**src/rtl/display_sel_ctrl_if.sv**
```systemverilog
// Board-side signal bundle for the debug display selector.
// master drives the raw buttons and switch; slave produces the page select and step pulse.
interface display_sel_ctrl_if;
    logic       btn_next_n;
    logic       btn_prev_n;
    logic       btn_step_n;
    logic       auto_en;
    logic [3:0] sel;
    logic       step_pulse;
    logic [2:0] btn_state;

    modport master (
        output btn_next_n,
        output btn_prev_n,
        output btn_step_n,
        output auto_en,
        input  sel,
        input  step_pulse,
        input  btn_state
    );

    modport slave (
        input  btn_next_n,
        input  btn_prev_n,
        input  btn_step_n,
        input  auto_en,
        output sel,
        output step_pulse,
        output btn_state
    );
endinterface

```
**src/rtl/display_sel_ctrl.sv**
```systemverilog
// Debug display front end: synchronizes and debounces board buttons, then
// steps the pc_display page select manually or on an auto-cycle timer.
module display_sel_ctrl #(
    parameter int unsigned DEBOUNCE_CYCLES = 500000,
    parameter int unsigned AUTO_CYCLES     = 50000000,
    parameter int unsigned CNT_W           = 26
) (
    input  logic               clk,
    input  logic               rst_n,
    display_sel_ctrl_if.slave  bus
);

    localparam int unsigned N_BTN    = 3;
    localparam int unsigned SEL_W    = 4;
    localparam int unsigned IDX_NEXT = 0;
    localparam int unsigned IDX_PREV = 1;
    localparam int unsigned IDX_STEP = 2;

    localparam logic [CNT_W-1:0] DB_LAST   = CNT_W'(DEBOUNCE_CYCLES - 1);
    localparam logic [CNT_W-1:0] AUTO_LAST = CNT_W'(AUTO_CYCLES - 1);

    logic [N_BTN-1:0]            w_btn_raw_n;
    logic [N_BTN-1:0]            w_btn_act;
    logic [N_BTN-1:0]            r_btn_s1_n;
    logic [N_BTN-1:0]            r_btn_s2_n;
    logic                        r_auto_s1;
    logic                        r_auto_s2;

    logic [N_BTN-1:0]            r_stb;
    logic [N_BTN-1:0]            r_stb_d;
    logic [N_BTN-1:0]            r_evt;
    logic [N_BTN-1:0][CNT_W-1:0] r_db_cnt;

    logic [CNT_W-1:0]            r_auto_cnt;
    logic                        r_tick;
    logic [SEL_W-1:0]            r_sel;

    logic                        w_evt_next;
    logic                        w_evt_prev;
    logic                        w_manual;

    assign w_btn_raw_n = {bus.btn_step_n, bus.btn_prev_n, bus.btn_next_n};

    // Two-flop synchronizers; buttons idle released, switch idles off.
    always_ff @(posedge clk or negedge rst_n) begin
        if (!rst_n) begin
            r_btn_s1_n <= '1;
            r_btn_s2_n <= '1;
            r_auto_s1  <= 1'b0;
            r_auto_s2  <= 1'b0;
        end else begin
            r_btn_s1_n <= w_btn_raw_n;
            r_btn_s2_n <= r_btn_s1_n;
            r_auto_s1  <= bus.auto_en;
            r_auto_s2  <= r_auto_s1;
        end
    end

    // Stable state is kept in pressed polarity so btn_state is a plain register.
    assign w_btn_act = ~r_btn_s2_n;

    // Per-button debounce plus a one-cycle press event, one cycle after stb rises.
    always_ff @(posedge clk or negedge rst_n) begin
        if (!rst_n) begin
            r_stb    <= '0;
            r_stb_d  <= '0;
            r_evt    <= '0;
            r_db_cnt <= '0;
        end else begin
            r_stb_d <= r_stb;
            r_evt   <= r_stb & ~r_stb_d;
            for (int i = 0; i < int'(N_BTN); i++) begin
                if (w_btn_act[i] == r_stb[i]) begin
                    r_db_cnt[i] <= '0;
                end else if (r_db_cnt[i] == DB_LAST) begin
                    r_stb[i]    <= w_btn_act[i];
                    r_db_cnt[i] <= '0;
                end else begin
                    r_db_cnt[i] <= r_db_cnt[i] + CNT_W'(1);
                end
            end
        end
    end

    assign w_evt_next = r_evt[IDX_NEXT];
    assign w_evt_prev = r_evt[IDX_PREV];
    assign w_manual   = w_evt_next | w_evt_prev;

    // Auto timer restarts on any manual page move so the next tick is a full period away.
    always_ff @(posedge clk or negedge rst_n) begin
        if (!rst_n) begin
            r_auto_cnt <= '0;
            r_tick     <= 1'b0;
        end else if (!r_auto_s2 || w_manual) begin
            r_auto_cnt <= '0;
            r_tick     <= 1'b0;
        end else if (r_auto_cnt == AUTO_LAST) begin
            r_auto_cnt <= '0;
            r_tick     <= 1'b1;
        end else begin
            r_auto_cnt <= r_auto_cnt + CNT_W'(1);
            r_tick     <= 1'b0;
        end
    end

    // Page select: simultaneous next/prev cancel; a manual move swallows a coincident tick.
    always_ff @(posedge clk or negedge rst_n) begin
        if (!rst_n) begin
            r_sel <= '0;
        end else if (w_evt_next && !w_evt_prev) begin
            r_sel <= r_sel + SEL_W'(1);
        end else if (w_evt_prev && !w_evt_next) begin
            r_sel <= r_sel - SEL_W'(1);
        end else if (!w_manual && r_tick) begin
            r_sel <= r_sel + SEL_W'(1);
        end
    end

    assign bus.sel        = r_sel;
    assign bus.step_pulse = r_evt[IDX_STEP];
    assign bus.btn_state  = r_stb;

endmodule

```
**src/flat_wrapper.sv**
```systemverilog
// flat-port wrapper written by rule: the top's interface ports become plain ports
module display_sel_ctrl_flat 
#(
    parameter int unsigned DEBOUNCE_CYCLES = 500000,
    parameter int unsigned AUTO_CYCLES     = 50000000,
    parameter int unsigned CNT_W           = 26
)
  (clk, rst_n, bus_btn_next_n, bus_btn_prev_n, bus_btn_step_n, bus_auto_en, bus_sel, bus_step_pulse, bus_btn_state);
  display_sel_ctrl_if bus_i ();
  input  logic clk;
  input  logic rst_n;
  input wire logic [$bits(bus_i.btn_next_n)-1:0] bus_btn_next_n;
  input wire logic [$bits(bus_i.btn_prev_n)-1:0] bus_btn_prev_n;
  input wire logic [$bits(bus_i.btn_step_n)-1:0] bus_btn_step_n;
  input wire logic [$bits(bus_i.auto_en)-1:0] bus_auto_en;
  output wire logic [$bits(bus_i.sel)-1:0] bus_sel;
  output wire logic [$bits(bus_i.step_pulse)-1:0] bus_step_pulse;
  output wire logic [$bits(bus_i.btn_state)-1:0] bus_btn_state;
  assign bus_i.btn_next_n = bus_btn_next_n;
  assign bus_i.btn_prev_n = bus_btn_prev_n;
  assign bus_i.btn_step_n = bus_btn_step_n;
  assign bus_i.auto_en = bus_auto_en;
  assign bus_sel = bus_i.sel;
  assign bus_step_pulse = bus_i.step_pulse;
  assign bus_btn_state = bus_i.btn_state;
  display_sel_ctrl #(.DEBOUNCE_CYCLES(DEBOUNCE_CYCLES), .AUTO_CYCLES(AUTO_CYCLES), .CNT_W(CNT_W)) u_core (.clk(clk), .rst_n(rst_n), .bus(bus_i));
endmodule
```
**config.mk**
```make
export PLATFORM = asap7
export DESIGN_NAME = display_sel_ctrl_flat
export DESIGN_NICKNAME = d
export VERILOG_FILES = /design/src/rtl/display_sel_ctrl_if.sv /design/src/rtl/display_sel_ctrl.sv /design/src/flat_wrapper.sv
export SDC_FILE = /design/constraint.sdc
export NUM_CORES = 1
export LEC_CHECK = 0
export BUFFER_PORTS_ARGS = -buffer_cell BUFx2_ASAP7_75t_R
export CORE_UTILIZATION = 45
export CORNER = TC
export CTS_BUF_LIST = BUFx8_ASAP7_75t_R
export DETAILED_ROUTE_END_ITERATION = 10
export GPL_TIMING_DRIVEN = 0
export PLACE_DENSITY_LB_ADDON = 0.05
export SKIP_CTS_REPAIR_TIMING = 1
export SLEW_MARGIN = 20
export SYNTH_ARGS = -nofsm -noshare
export SYNTH_HDL_FRONTEND = slang
export SYNTH_SLANG_ARGS = --single-unit
```
**constraint.sdc**
```tcl
# times in ps, capacitances in fF
create_clock -name clk -period 290 [get_ports clk]
set_input_delay 14.5 -clock clk [delete_from_list [all_inputs] [get_ports clk]]
set_output_delay 14.5 -clock clk [all_outputs]
set_load 1 [all_outputs]
```
# Word-level counts from Yosys, hierarchy flattened
# Index checks and enable logic that the tools add are counted.
dict set report word_totals {
  output_inout_bits 8
  word_cells 60
  in_bits 6
  reg_bits 126
}
dict set report op_classes {
  n_addsub 6
  muxes 13
  eq_ne 7
  n_bitwise 7
  n_reduce_logical 12
}
# operator n
set ops {}
lappend ops {{$mux 26} 8}
lappend ops {{$add 26x1->26 const B} 4}
lappend ops {{$eq 26x19->1 const B} 3}
lappend ops {{$eq 26x26->1 const B} 1}
lappend ops {{$mux 4} 3}
lappend ops {{$not 3->3} 2}
lappend ops {{$reduce_and 2->1} 3}
lappend ops {{$add 4x1->4 const B} 1}
lappend ops {{$logic_not 1->1} 4}
lappend ops {{$sub 4x1->4 const B} 1}
lappend ops {{$and 3x3->3} 1}
lappend ops {{$eq 1x1->1} 3}
lappend ops {{$logic_and 1x1->1} 3}
lappend ops {{$not 1->1} 3}
lappend ops {{$reduce_bool 3->1} 1}
lappend ops {{$mux 1} 2}
lappend ops {{$logic_or 1x1->1} 1}
lappend ops {{$or 1x1->1} 1}

# Logic depth before layout (Yosys ltp)
# Gate-level depths: netlist of the first run.
dict set report depth {
  ltp_word 6
  mapped_depth 7
  depth_no_buf 5
}

# Worst setup path before layout of the first run
# OpenSTA, ideal clock, no wires.
dict set report synth_path {
  path_type {register -> register}
  start {reg u_core.r_db_cnt[0] (netlist name)}
  end {reg u_core.r_db_cnt[20] (netlist name)}
  path_stages_with_launch 7
  path_slack_ps -39.3
  period_less_slack_ps 329.3
  required_ps 270.1
  arrival_ps 309.4
  cell_sequence {DFFASRHQNx1 > OR5x1 > OR5x1 > BUFx6f > OR4x1 > OAI21x1 > AND3x2}
}
dict set report synth_between {
  elab_chain_cells 3
  word_cells_on_any_way 4
}
# item line_no
set synth_lines {}
lappend synth_lines {{start: declaration} display_sel_ctrl.sv:32} ;# logic [N_BTN-1:0][CNT_W-1:0] r_db_cnt;
lappend synth_lines {{start signal: indexed assignment} display_sel_ctrl.sv:79} ;# r_db_cnt[i] <= r_db_cnt[i] + CNT_W'(1);
lappend synth_lines {{$add 26x1->26 or $eq 26x19->1 (tied branches)} {display_sel_ctrl.sv:79, display_sel_ctrl.sv:75}}
lappend synth_lines {{$mux 26 (*)} display_sel_ctrl.sv:75} ;# end else if (r_db_cnt[i] == DB_LAST) begin
lappend synth_lines {{$mux 26 (*)} display_sel_ctrl.sv:73} ;# if (w_btn_act[i] == r_stb[i]) begin
# Every way passes the cells marked *; elsewhere a longest branch is shown, timed or not.
# A chain may end at the register's enable or synchronous reset.

# Worst setup path in the final report of the first run
dict set report layout_path {
  start {reg u_core.r_db_cnt[1] (netlist name)}
  end {reg u_core.r_db_cnt[20] (netlist name)}
}
# The elaborated chain is that of the path after synthesis.

==> summary.md, run 1 <==
| Metric | Value |
|---|---|
| Die height | `15.9 um` |
| Post-synth cell types | `26` |
| Crit path largest cell delay | `about 65 ps` |
| Skew-Pair Late Insertion Delay | `63 ps` |
| TritonCTS Sinks | `roughly 130` |
| Max-slew violations | `0` |
| Post-synthesis register bit count | `about 130` |
| Vias in the first global route | `around 5000` |
| RSZ-0062 raised after global routing | `true` |
| DP Cell Count | `around 790` |
| First-pass GRT wire length | `2.35 mm` |
| Leakage power | `82.1 nW` |
| PwrDens | `7350 nW/um^2` |
| Peak Freq | `approximately 3000 MHz` |
| Placement Cell Area | `between 90 and 100 sq um` |
| CP max stage cell | `DFFASRHQNx1` |
| Routed wire per std cell | `~1.7 um` |
| CTS tree | `done` |
| WP data arrival | `376 ps` |
| Final nets | `780` |
| Syn Area/Cell | `around 0.16 sq um` |
| Fin area | `about 110 sq um` |
| Mapped Area | `between 80 and 90 sq um` |
| Maximum vdd drop | `around 3.3 mV` |
| Finish-stage setup viols | `54` |
| Row cnt | `51` |
| Sequential fraction of the synthesis area | `between 50% and 60%` |
| I/O pins | `14` |
| Hold Path Class | `input pin to flop` |
| Syn Inst Count | `roughly 550` |
| Max-cap violation count | `0` |
| Adder-cell area share of the yosys netlist | `0%` |
| Crit-path cells | `OR5x1 -> OR5x1 -> BUFx6f -> OR4x1 -> OAI21x1 -> AND3x2` |
| Synth-to-layout area growth | `23.7%` |
| Critical Path Fanout Max | `7` |
| Worst setup EP type | `flop` |
| Rel. slew slack | `between 40% and 50%` |
| Critical path class | `flop to flop` |
| Inserted Clock Buffers | `17` |
| Min Tclk post-route | `332 ps` |
| Critical Path Most Common Cell | `OR5x1` |
| ANT cells | `0` |
| Worst path required time | `between 300 and 400 ps` |
| Fin crit share | `114%` |
| Hold Vio Cnt, Final | `0` |
| Clock buffer depth | `2` |
| DR iter-0 viols | `between 150 and 200` |
| Compound-Gate Fraction of Synth Area | `4.93%` |
| Failing checks | `setup timing` |
| Share of cells above drive strength 1 | `between 20 and 30%` |
| M4 wire length | `about 90 um` |
| DRC | `0` |
| Status | `complete, but fails checks` |
| Grt ovf | `0` |
| Routability congestion estimate | `around 0.55` |
| Post-synthesis simple-gate area fraction | `between 30% and 40%` |
| Worst setup SP type | `flop` |
| Core ar. | `about 190 sq um` |
| Worst-Margin Slew | `about 180 ps` |
| Root Buffer | `BUFx8` |
| Total number of vias | `approximately 5700` |
| Die Area | `254 sq um` |
| Die Width | `around 16 um` |
| DRT M2 WL | `roughly 600 um` |
| Largest family of logic cells by synthesized area | `simple AND/OR/NAND/NOR gates` |
| Post-Layout Cell Count | `886` |
| Number of H-tree levels | `4` |
| Synth warn | `1` |
| Detail Route Antenna Nets | `0` |
| Drt pass-1 iters | `4` |
| Clock transition at path regs | `between 15 and 20 ps` |
| Largest net degree at the start of global routing | `48` |
| Clock Skew | `5.19 ps` |
| Total track usage | `between 7 and 8%` |
| Xor/xnor share of the synthesized area | `about 5.5%` |
| Fin worst setup slack | `-41.9 ps` |
| M3 routed WL | `about 760 um` |
| Starting Density | `a little under half` |
| WL final | `between 1 and 1.5 mm` |
| DP Wirelength | `974 um` |
| Port Buffer Count | `13` |
| Commonest non-fill, non-tap cells in the layout | `DFFASRHQNx1 (126), TIEHIx1 (126), AND3x1 (77), NAND2x1 (60), OR3x1 (45)` |
| Vias per inst | `~6.5` |
cell type report:
type / count / area (sq um)
tie cells: 126 / 5.51
plain buffers: 12 / 1.28
inverters: 38 / 1.66
clock inverters: 9 / 0.569
repair buffers: 81 / 7.61
fillers: 1013 / 82.9
flip-flops and latches: 126 / 47.8
well taps: 102 / 2.97
clock buffers: 20 / 3.50
multi-input cells: 372 / 37.3
where the power goes:
part / total [mW] / switching, mW / internal [mW] / leakage (nW)
sequential: 0.303 / 0.00454 / 0.298 / 18.1
combinational: 0.0617 / 0.0375 / 0.0241 / 58.6
clock: 0.431 / 0.190 / 0.241 / 5.31
total: 0.795 / 0.232 / 0.563 / 82.1
metrics by stage:
| stage | total power [mW] | TNS, ps | setup WS (ps) | hold WS, ps | util (%) |
|---|---|---|---|---|---|
| final | 0.795 | -1044 | -41.9 | 3.30 | 56.6 |
| after global routing | 0.821 | -1358 | -50.4 | 0.570 | 56.6 |
| after CTS | 0.788 | -1321 | -56.4 | -49.5 | 53.3 |
| after detailed placement | 0.358 | -1205 | -54.0 | 20.1 | 51.2 |
| after global placement | 0.355 | -1441 | -58.3 | 20.1 | 50.8 |
| after floorplan | 0.340 | -462 | -36.8 | -12.2 | - |
sequential cells by signal, summed over array words and instances (netlist names):
register and cells:
u_core.r_stb_d 3, u_core.r_auto_s1 1, u_core.r_auto_s2 1, u_core.bus.btn_state 3, u_core.r_btn_s1_n 3, u_core.r_btn_s2_n 3
u_core.r_tick 1, u_core.r_db_cnt 78, u_core.r_evt 3, u_core.bus.sel 4, u_core.r_auto_cnt 26
Yosys cell counts (all sizes together):
cell type,instances,area (sq um)
OR2,24,2.10
AND4,6,0.612
DFFASRHQN,126,47.8
XOR2,16,2.57
OR4,33,3.37
AO21,3,0.262
OA211,2,0.233
AOI21,3,0.350
TIEHI,1,0.0437
NOR2,2,0.175
OR5,16,1.87
OR3,48,4.20
AOI211,1,0.175
OAI21,23,2.68
AND2,33,2.89
INV,38,1.66
NAND3,2,0.321
AND3,78,6.84
BUF,12,1.02
XNOR2,14,2.26
NAND2,61,5.34
NOR3,1,0.160
OA21,6,0.612
routing by layer:
metal / track usage (%) / share of wire, % / vias up
M3: 14.4 / 51 / 166
M6: 0 / 0 / 0
M5: 1.75 / 1.4 / 0
M7: 0 / 0 / -
M1: - / - / 2222
M2: 16.6 / 41 / 3330
M4: 2.27 / 6.0 / 25
critical path: cells and delay by family (launching register included):
| family | cells | cell delay, ps |
|---|---|---|
| AND/OR/NAND/NOR | 4 | 204 |
| flip-flops | 1 | 65 |
| buffers and inverters | 1 | 27 |
| AO/OA/AOI/OAI | 1 | 16 |
worst paths after layout:
check | to | depth (start not counted) | slack [ps] | start
max | u_core.r_db_cnt[20] | 6 | -42 | u_core.r_db_cnt[1]
min reg2reg | u_core.r_btn_s2_n[2] | 1 | 45 | u_core.r_btn_s1_n[2]
min in group asynchronous | u_core.r_db_cnt[60] | 5 | 17 | rst_n
max reg2reg | u_core.r_db_cnt[20] | 6 | -42 | u_core.r_db_cnt[1]
max in group asynchronous | u_core.r_btn_s1_n[2] | 5 | 154 | rst_n
min | u_core.r_auto_s1 | 4 | 3 | bus_auto_en
logic make-up after synthesis:
| group | Yosys count |
|---|---|
| buf+inv | 50 |
| xor+xnor | 30 |
| other cells | 1 |
| flops | 126 |
| compound gates | 38 |
| simple gates | 304 |
(Power assumes the default switching activity.)
==> run 2, diff against run 1 <==
- SKIP_CTS_REPAIR_TIMING: 1 -> not set
==> run 2 against run 1 <==
Die area is the same; sequential share of layout area shrank 0.32 points; sequential cell count is the same; critical path depth is the same; sequential power is essentially flat; worst setup slack gained 9.3 ps; final cell count grew 1.0%; critical path type unchanged; the run still ends with setup timing unresolved; critical endpoint unchanged; largest power group unchanged; highest routed layer unchanged; utilization grew 0.42 points; power shrank 0.22%.
==> summary.md, run 2 (synthesis gave the netlist of run 1 again) <==
| Metric | Value |
|---|---|
| Core ar. | `191 sq um (unchanged)` |
| Die Area | `254 sq um (unchanged)` |
| Tot Pwr | `0.793 mW (-0.22%)` |
| Critical Path Fanout Max | `4 (-3)` |
| Clock transition at path regs | `16 ps (about the same)` |
| Routed wire per std cell | `1.70 um (+1.3%)` |
| Placement Cell Area | `97.8 sq um (unchanged)` |
| CTS tree | `done` |
| Clock buffer depth | `2 (unchanged)` |
| Finish-stage setup viols | `37 (-31%)` |
| ANT cells | `0 (unchanged)` |
| Detail Route Antenna Nets | `0 (unchanged)` |
| Status | `complete, but fails checks` |
| Row cnt | `51 (unchanged)` |
| WL final | `1.52 mm (+2.4%)` |
| WP data arrival | `367 ps (-9 ps)` |
| Grt ovf | `0 (unchanged)` |
| Max-cap violation count | `0 (unchanged)` |
| Peak Freq | `3100 MHz (+2.9%)` |
| Worst r2r path cells | `6 (unchanged)` |
| WHS | `3.32 ps (+0.0294 ps)` |
| Synth-to-layout area growth | `24.6%` |
| Final nets | `789 (+1.2%)` |
| Largest register FFs | `78 (unchanged)` |
| R2R setup slack | `-33 ps (+9 ps)` |
| Starting Density | `45.8% (unchanged)` |
| Die Width | `15.9 um (unchanged)` |
| Root Buffer | `BUFx8` |
| DR iter-0 viols | `155 (-22%)` |
| RSZ-0062 raised after global routing | `true` |
| First-pass GRT wire length | `2.51 mm (+6.8%)` |
| Total number of vias | `5913 (+3.0%)` |
| Vias per inst | `6.61 (+1.9%)` |
| Crit-path cells | `OR5x1 -> OR5x1 -> BUFx6f -> OR4x1 -> OAI21x1 -> AND3x2` |
| Worst setup SP type | `flop` |
| I/O pins | `14 (unchanged)` |
| Fin area | `109 sq um (+0.74%)` |
| DP Wirelength | `974 um (unchanged)` |
| TritonCTS Sinks | `126 (unchanged)` |
| Maximum vdd drop | `3.24 mV (-0.26%)` |
| Rel. slew slack | `41.2% (-2.3 points)` |
| Hold Path Class | `input pin to flop` |
| Crit path largest cell delay | `62 ps (-3 ps)` |
| Clock Skew | `4.67 ps (-0.524 ps)` |
| Commonest non-fill, non-tap cells in the layout | `DFFASRHQNx1 (126), TIEHIx1 (126), AND3x1 (77), NAND2x1 (60), BUFx3 (53)` |
| Total track usage | `7.66% (+0.51 points)` |
| Layout filler cell count | `1021 (+0.79%)` |
| Leakage power | `84.4 nW (+2.9%)` |
| Min Tclk post-route | `323 ps (-9.33 ps)` |
| Final design utilization | `57.0% (+0.42 points)` |
| Number of H-tree levels | `4 (unchanged)` |
| Fin worst setup slack | `-32.5 ps (+9.33 ps)` |
| PwrDens | `7280 nW/um^2 (-0.96%)` |
| Port Buffer Count | `13 (unchanged)` |
| Setup_tns | `-457 ps (+588 ps)` |
| Fin crit share | `111% (-3.2 points)` |
| Drt pass-1 iters | `3 (-1)` |
| Worst setup EP type | `flop` |
| Worst Hold Path Cells | `4 (unchanged)` |
| Worst-Margin Slew | `188 ps (+7.31 ps)` |
| Biggest register | `u_core.r_db_cnt` |
| Routability congestion estimate | `0.551 (unchanged)` |
| Worst path required time | `334 ps (about the same)` |
| Skew-Pair Late Insertion Delay | `63 ps (about the same)` |
| Inserted Clock Buffers | `17 (unchanged)` |
| Largest net degree at the start of global routing | `48 (unchanged)` |
| Critical Path Most Common Cell | `OR5x1` |
| Critical path class | `flop to flop` |
| Share of cells above drive strength 1 | `28.9% (+0.69 points)` |
| Failing checks | `setup timing` |
| Hold Vio Cnt, Final | `0 (unchanged)` |
| Max-slew violations | `0 (unchanged)` |
| CP max stage cell | `OR5x1` |
| DRC | `0 (unchanged)` |
| Die height | `15.9 um (unchanged)` |
| Vias in the first global route | `5511 (+7.4%)` |
[run 2: changes by cell type in the layout (fill, tap and decap cells not counted), sizes merged]
cell,delta
BUF,+9
[run 2: final cells by class]
cell class,count,area [sq um],share of cell area (%)
plain buffers,12,1.25,1.15
clock buffers,20,3.50,3.21
clock inverters,9,0.569,0.522
inverters,38,1.66,1.52
multi-input cells,372,37.3,34.2
flip-flops and latches,126,47.8,43.8
well taps,102,2.97,2.73
tie cells,126,5.51,5.06
repair buffers,90,8.46,7.76
[run 2: per-stage QoR]
| step | worst slack, ps | instances |
|---|---|---|
| floorplan | -36.8 | 674 |
| global placement | -58.3 | 789 |
| detailed placement | -54.0 | 791 |
| CTS | -38.9 | 877 |
| global route | -40.5 | 895 |
| finish | -32.5 | 895 |
[run 2: worst paths after layout]
check / startpoint / endpoint
min in group asynchronous: rst_n / u_core.r_db_cnt[60]
hold reg to reg: u_core.r_btn_s1_n[2] / u_core.r_btn_s2_n[2]
setup / recovery: u_core.r_db_cnt[2] / u_core.r_db_cnt[20]
max in group asynchronous: rst_n / u_core.r_btn_s1_n[0]
hold / removal: bus_btn_prev_n / u_core.r_btn_s1_n[1]
setup reg to reg: u_core.r_db_cnt[2] / u_core.r_db_cnt[20]
[run 2: critical path, delay by kind of cell (launching register included)]
| kind | cells | cell delay [ps] |
|---|---|---|
| AOI/OAI and AO/OA | 1 | 16 |
| buffers and inverters | 1 | 25 |
| DFF | 1 | 61 |
| and+or+nand+nor | 4 | 200 |
[run 2: what timing repair did]
action,CTS,global route
setup endpoints to repair,55,58
endpoints found under the hold margin,45,1
setup buffers,40,17
cloned,0,0
hold buffers,17,1
pin swaps,24,29
gates resized for setup,11,8
[run 2: where the power goes]
part / total, mW / internal (mW) / switching, mW
registers: 0.301 / 0.298 / 0.00288
logic: 0.0621 / 0.0231 / 0.0389
clock network: 0.430 / 0.241 / 0.189
total: 0.793 / 0.562 / 0.231
[run 2: per-layer routing]
| metal | track usage [%] | up-vias | wire length (um) |
|---|---|---|---|
| M7 | 0 | - | 0 |
| M6 | 0 | 0 | 0 |
| M5 | 1.80 | 0 | 21 |
| M4 | 2.35 | 23 | 100 |
| M3 | 15.9 | 231 | 792 |
| M2 | 17.4 | 3419 | 609 |
| M1 | - | 2240 | - |
==> run 3, diff against run 2 <==
- ABC_AREA: not set -> 1
==> run 3 against run 2 <==
The run now ends clean; critical endpoint is now u_core.r_auto_cnt[20]; highest routed layer unchanged; worst setup slack improved by 43 ps; sequential cell count unchanged; clock power is 3% higher; critical path type unchanged; global-route usage is 0.29 points higher; die area rose by 30%; via count rose by 25%; area after synthesis rose by 35%; worst hold slack improved by 1.4 ps; sequential share of layout area is 8.3 points lower; largest power group unchanged.
==> summary.md, run 3 <==
| Metric | Value |
|---|---|
| Detail Route Antenna Nets | `0 (unchanged)` |
| Critical Path Most Common Cell | `NAND2x1` |
| Row cnt | `59 (+16%)` |
| Max-slew violations | `0 (unchanged)` |
| M4 wire length | `103 um (+3.0%)` |
| Min Tclk post-route | `280 ps (-42.7 ps)` |
| Largest register FFs | `78 (unchanged)` |
| Clock buffer depth | `2 (unchanged)` |
| Commonest non-fill, non-tap cell in the layout | `NAND2x1` |
| Fin worst setup slack | `10.2 ps (+42.7 ps)` |
| Total track usage | `7.95% (+0.29 points)` |
| Main area contributors after synthesis | `DFFASRHQNx1 (40%), NAND2x1 (13%), NOR2x1 (12%), AOI21x1 (4.3%), OAI21x1 (4.0%)` |
| Rel. slew slack | `48.9% (+7.6 points)` |
| Routability congestion estimate | `0.554 (+0.58%)` |
| Crit-path cells | `NOR2x1 -> NAND2x1 -> NOR2x2 -> NAND2x2 -> INVx3 -> NAND2x1 -> NAND2x1 -> NOR2x2` |
| Area leader, netlist | `DFFASRHQNx1` |
| Peak Freq | `3570 MHz (+15%)` |
| Status | `finished clean` |
| DRT M2 WL | `886 um (+45%)` |
| Biggest register | `u_core.r_db_cnt` |
| Max-cap violation count | `0 (unchanged)` |
| ANT cells | `0 (unchanged)` |
| Worst setup EP type | `flop` |
| WP data arrival | `323 ps (-44 ps)` |
| DP Wirelength | `1.50 mm (+54%)` |
| Fin crit share | `96.5% (-15 points)` |
| Async SR Flop Fraction | `100% (unchanged)` |
| Core ar. | `257 sq um (+35%)` |
| Crit path largest cell delay | `71 ps (+9 ps)` |
| Skew-Pair Late Insertion Delay | `64 ps (about the same)` |
| Compound-Gate Fraction of Synth Area | `10.2% (+5.3 points)` |
| Worst r2r path cells | `8 (+2)` |
| Vias per inst | `6.21 (-6.0%)` |
| Xor/xnor share of the synthesized area | `3.00% (-2.5 points)` |
| Post-synthesis register bit count | `126 (unchanged)` |
| Drt pass-1 iters | `4 (+1)` |
| Inserted Clock Buffers | `17 (unchanged)` |
| Die height | `18.2 um (+14%)` |
| Final nets | `1065 (+35%)` |
| Setup_tns | `0 ps (+457 ps)` |
| Worst-Margin Slew | `164 ps (-24.4 ps)` |
| Die Area | `331 sq um (+30%)` |
| RSZ-0062 raised after global routing | `true` |
| Worst setup SP type | `flop` |
| Post-synth top cells | `NAND2x1 (172), NOR2x1 (161), DFFASRHQNx1 (126)` |
| TritonCTS Sinks | `126 (unchanged)` |
| Commonest non-fill, non-tap cells in the layout | `NAND2x1 (172), NOR2x1 (161), DFFASRHQNx1 (126), TIEHIx1 (126), INVx1 (105)` |
| Worst Hold Path Cells | `4 (unchanged)` |
| Post-synth cell types | `31 (+19%)` |
| Synth-to-layout area growth | `13.9%` |
| WHS | `4.73 ps (+1.41 ps)` |
| DRC | `0 (unchanged)` |
| CP top delay family | `simple AND/OR/NAND/NOR gates` |
| M3 routed WL | `1.00 mm (+26%)` |
| Leakage power | `91.1 nW (+7.8%)` |
| Post-synth top area share | `40.4% (-14 points)` |
| Number of H-tree levels | `4 (unchanged)` |
| Syn Inst Count | `880 (+60%)` |
| Final design utilization | `52.3% (-4.7 points)` |
| Synth warn | `1 (unchanged)` |
| Critical Path Fanout Max | `6 (+2)` |
| Post-place setup slack | `6.80 ps (+60.8 ps)` |
| Largest family of logic cells by synthesized area | `simple AND/OR/NAND/NOR gates` |
| Grt ovf | `0 (unchanged)` |
| Clock transition at path regs | `16 ps (about the same)` |
| Worst path bufs/invs | `1 (unchanged)` |
| Critical path class | `flop to flop` |
| Starting Density | `45.9% (+0.14 points)` |
| Hold Path Class | `input pin to flop` |
| Root Buffer | `BUFx8` |
| Worst path required time | `333 ps (about the same)` |
| Syn Area/Cell | `0.134 sq um (-16%)` |
| Routed wire per std cell | `1.69 um (-0.71%)` |
| Sequential fraction of the synthesis area | `40.4% (-14 points)` |
| Total number of vias | `7394 (+25%)` |
| CP max stage cell | `DFFASRHQNx1` |
| CTS tree | `done` |
| Largest net degree at the start of global routing | `58 (+21%)` |
| First-pass GRT wire length | `3.40 mm (+35%)` |
| Share of cells above drive strength 1 | `17.1% (-12 points)` |
| DR iter-0 viols | `149 (-3.9%)` |
| Clock Skew | `4.84 ps (+0.171 ps)` |
| Most numerous cell in the Yosys netlist | `NAND2x1` |
| R2R setup slack | `10 ps (+43 ps)` |
| Predominant post-synthesis flop cell | `DFFASRHQNx1` |
| I/O pins | `14 (unchanged)` |
| Vias in the first global route | `7014 (+27%)` |
| Port Buffer Count | `13 (unchanged)` |
| Die Width | `18.2 um (+14%)` |
| Hold Vio Cnt, Final | `0 (unchanged)` |
| CP Depth | `8 (+2)` |
| Finish-stage setup viols | `0 (-100%)` |
| WL final | `2.01 mm (+32%)` |
| Critical path origin | `u_core.r_auto_cnt[3]` |
| PwrDens | `5980 nW/um^2 (-18%)` |
| Adder-cell area share of the yosys netlist | `0% (unchanged)` |
| Hold_sp | `bus_btn_step_n` |
| Post-synthesis simple-gate area fraction | `40.5% (+8.7 points)` |
| Crit Reg-Reg Startpoint | `u_core.r_auto_cnt[3]` |
| Tot Pwr | `0.805 mW (+1.5%)` |
| Mapped Area | `118 sq um (+35%)` |
| Maximum vdd drop | `3.76 mV (+16%)` |
## run 3: layer usage
| metal | track usage [%] | part of all wire (%) |
|---|---|---|
| M5 | 1.46 | 1.0 |
| M3 | 15.6 | 50 |
| M2 | 19.8 | 44 |
| M7 | 0 | 0 |
| M4 | 2.01 | 5.1 |
| M6 | 0 | 0 |
## run 3: power breakdown
group | internal, mW | leakage [nW] | switching [mW]
Sequential | 0.297 | 18.2 | 0.00528
Clock | 0.236 | 5.46 | 0.208
Combinational | 0.0170 | 67.4 | 0.0413
Total | 0.550 | 91.1 | 0.255
## run 3: area by class of cell
class,count,area (sq um)
Multi-Input combinational cell,623,63.4
Clock buffer,19,3.32
Fill cell,1481,123
Timing Repair Buffer,35,3.34
Sequential cell,126,47.8
Tap cell,118,3.44
Inverter,107,4.77
Clock inverter,13,0.904
Tie cell,126,5.51
Buffer,23,2.13
## run 3: logic make-up after synthesis
logic type / after synthesis
DFF: 126
other: 1
and+or+nand+nor: 495
xor gates and xnor gates: 22
buffers and inverters: 130
AOI/OAI and AO/OA: 106
## run 3: repair_timing
action                     in CTS  in global routing
setup endpoints to repair       0                  3
hold endpoints to repair       38                  2
hold buffers                   17                  2
setup buffers                   0                  1
resized for setup               0                  0
## run 3: worst min-delay path, cell delays in order
cell,delay (ps)
BUFx2,15
BUFx2,17
BUFx2,17
BUFx2,17
## run 3: stage by stage
step / std cells / instance area (sq um)
final: 1190 / 135
after global routing: 1190 / 135
after CTS: 1187 / 134
after detailed placement: 1138 / 129
after global placement: 1136 / 128
after floorplan: 1005 / 124
## run 3: path summary, 6_finish.rpt
check	to
setup / recovery	u_core.r_auto_cnt[20]
hold / removal	u_core.r_btn_s1_n[2]
setup reg to reg	u_core.r_auto_cnt[20]
hold reg to reg	u_core.r_btn_s2_n[1]
max in group asynchronous	u_core.r_btn_s2_n[0]
min in group asynchronous	u_core.r_db_cnt[40]
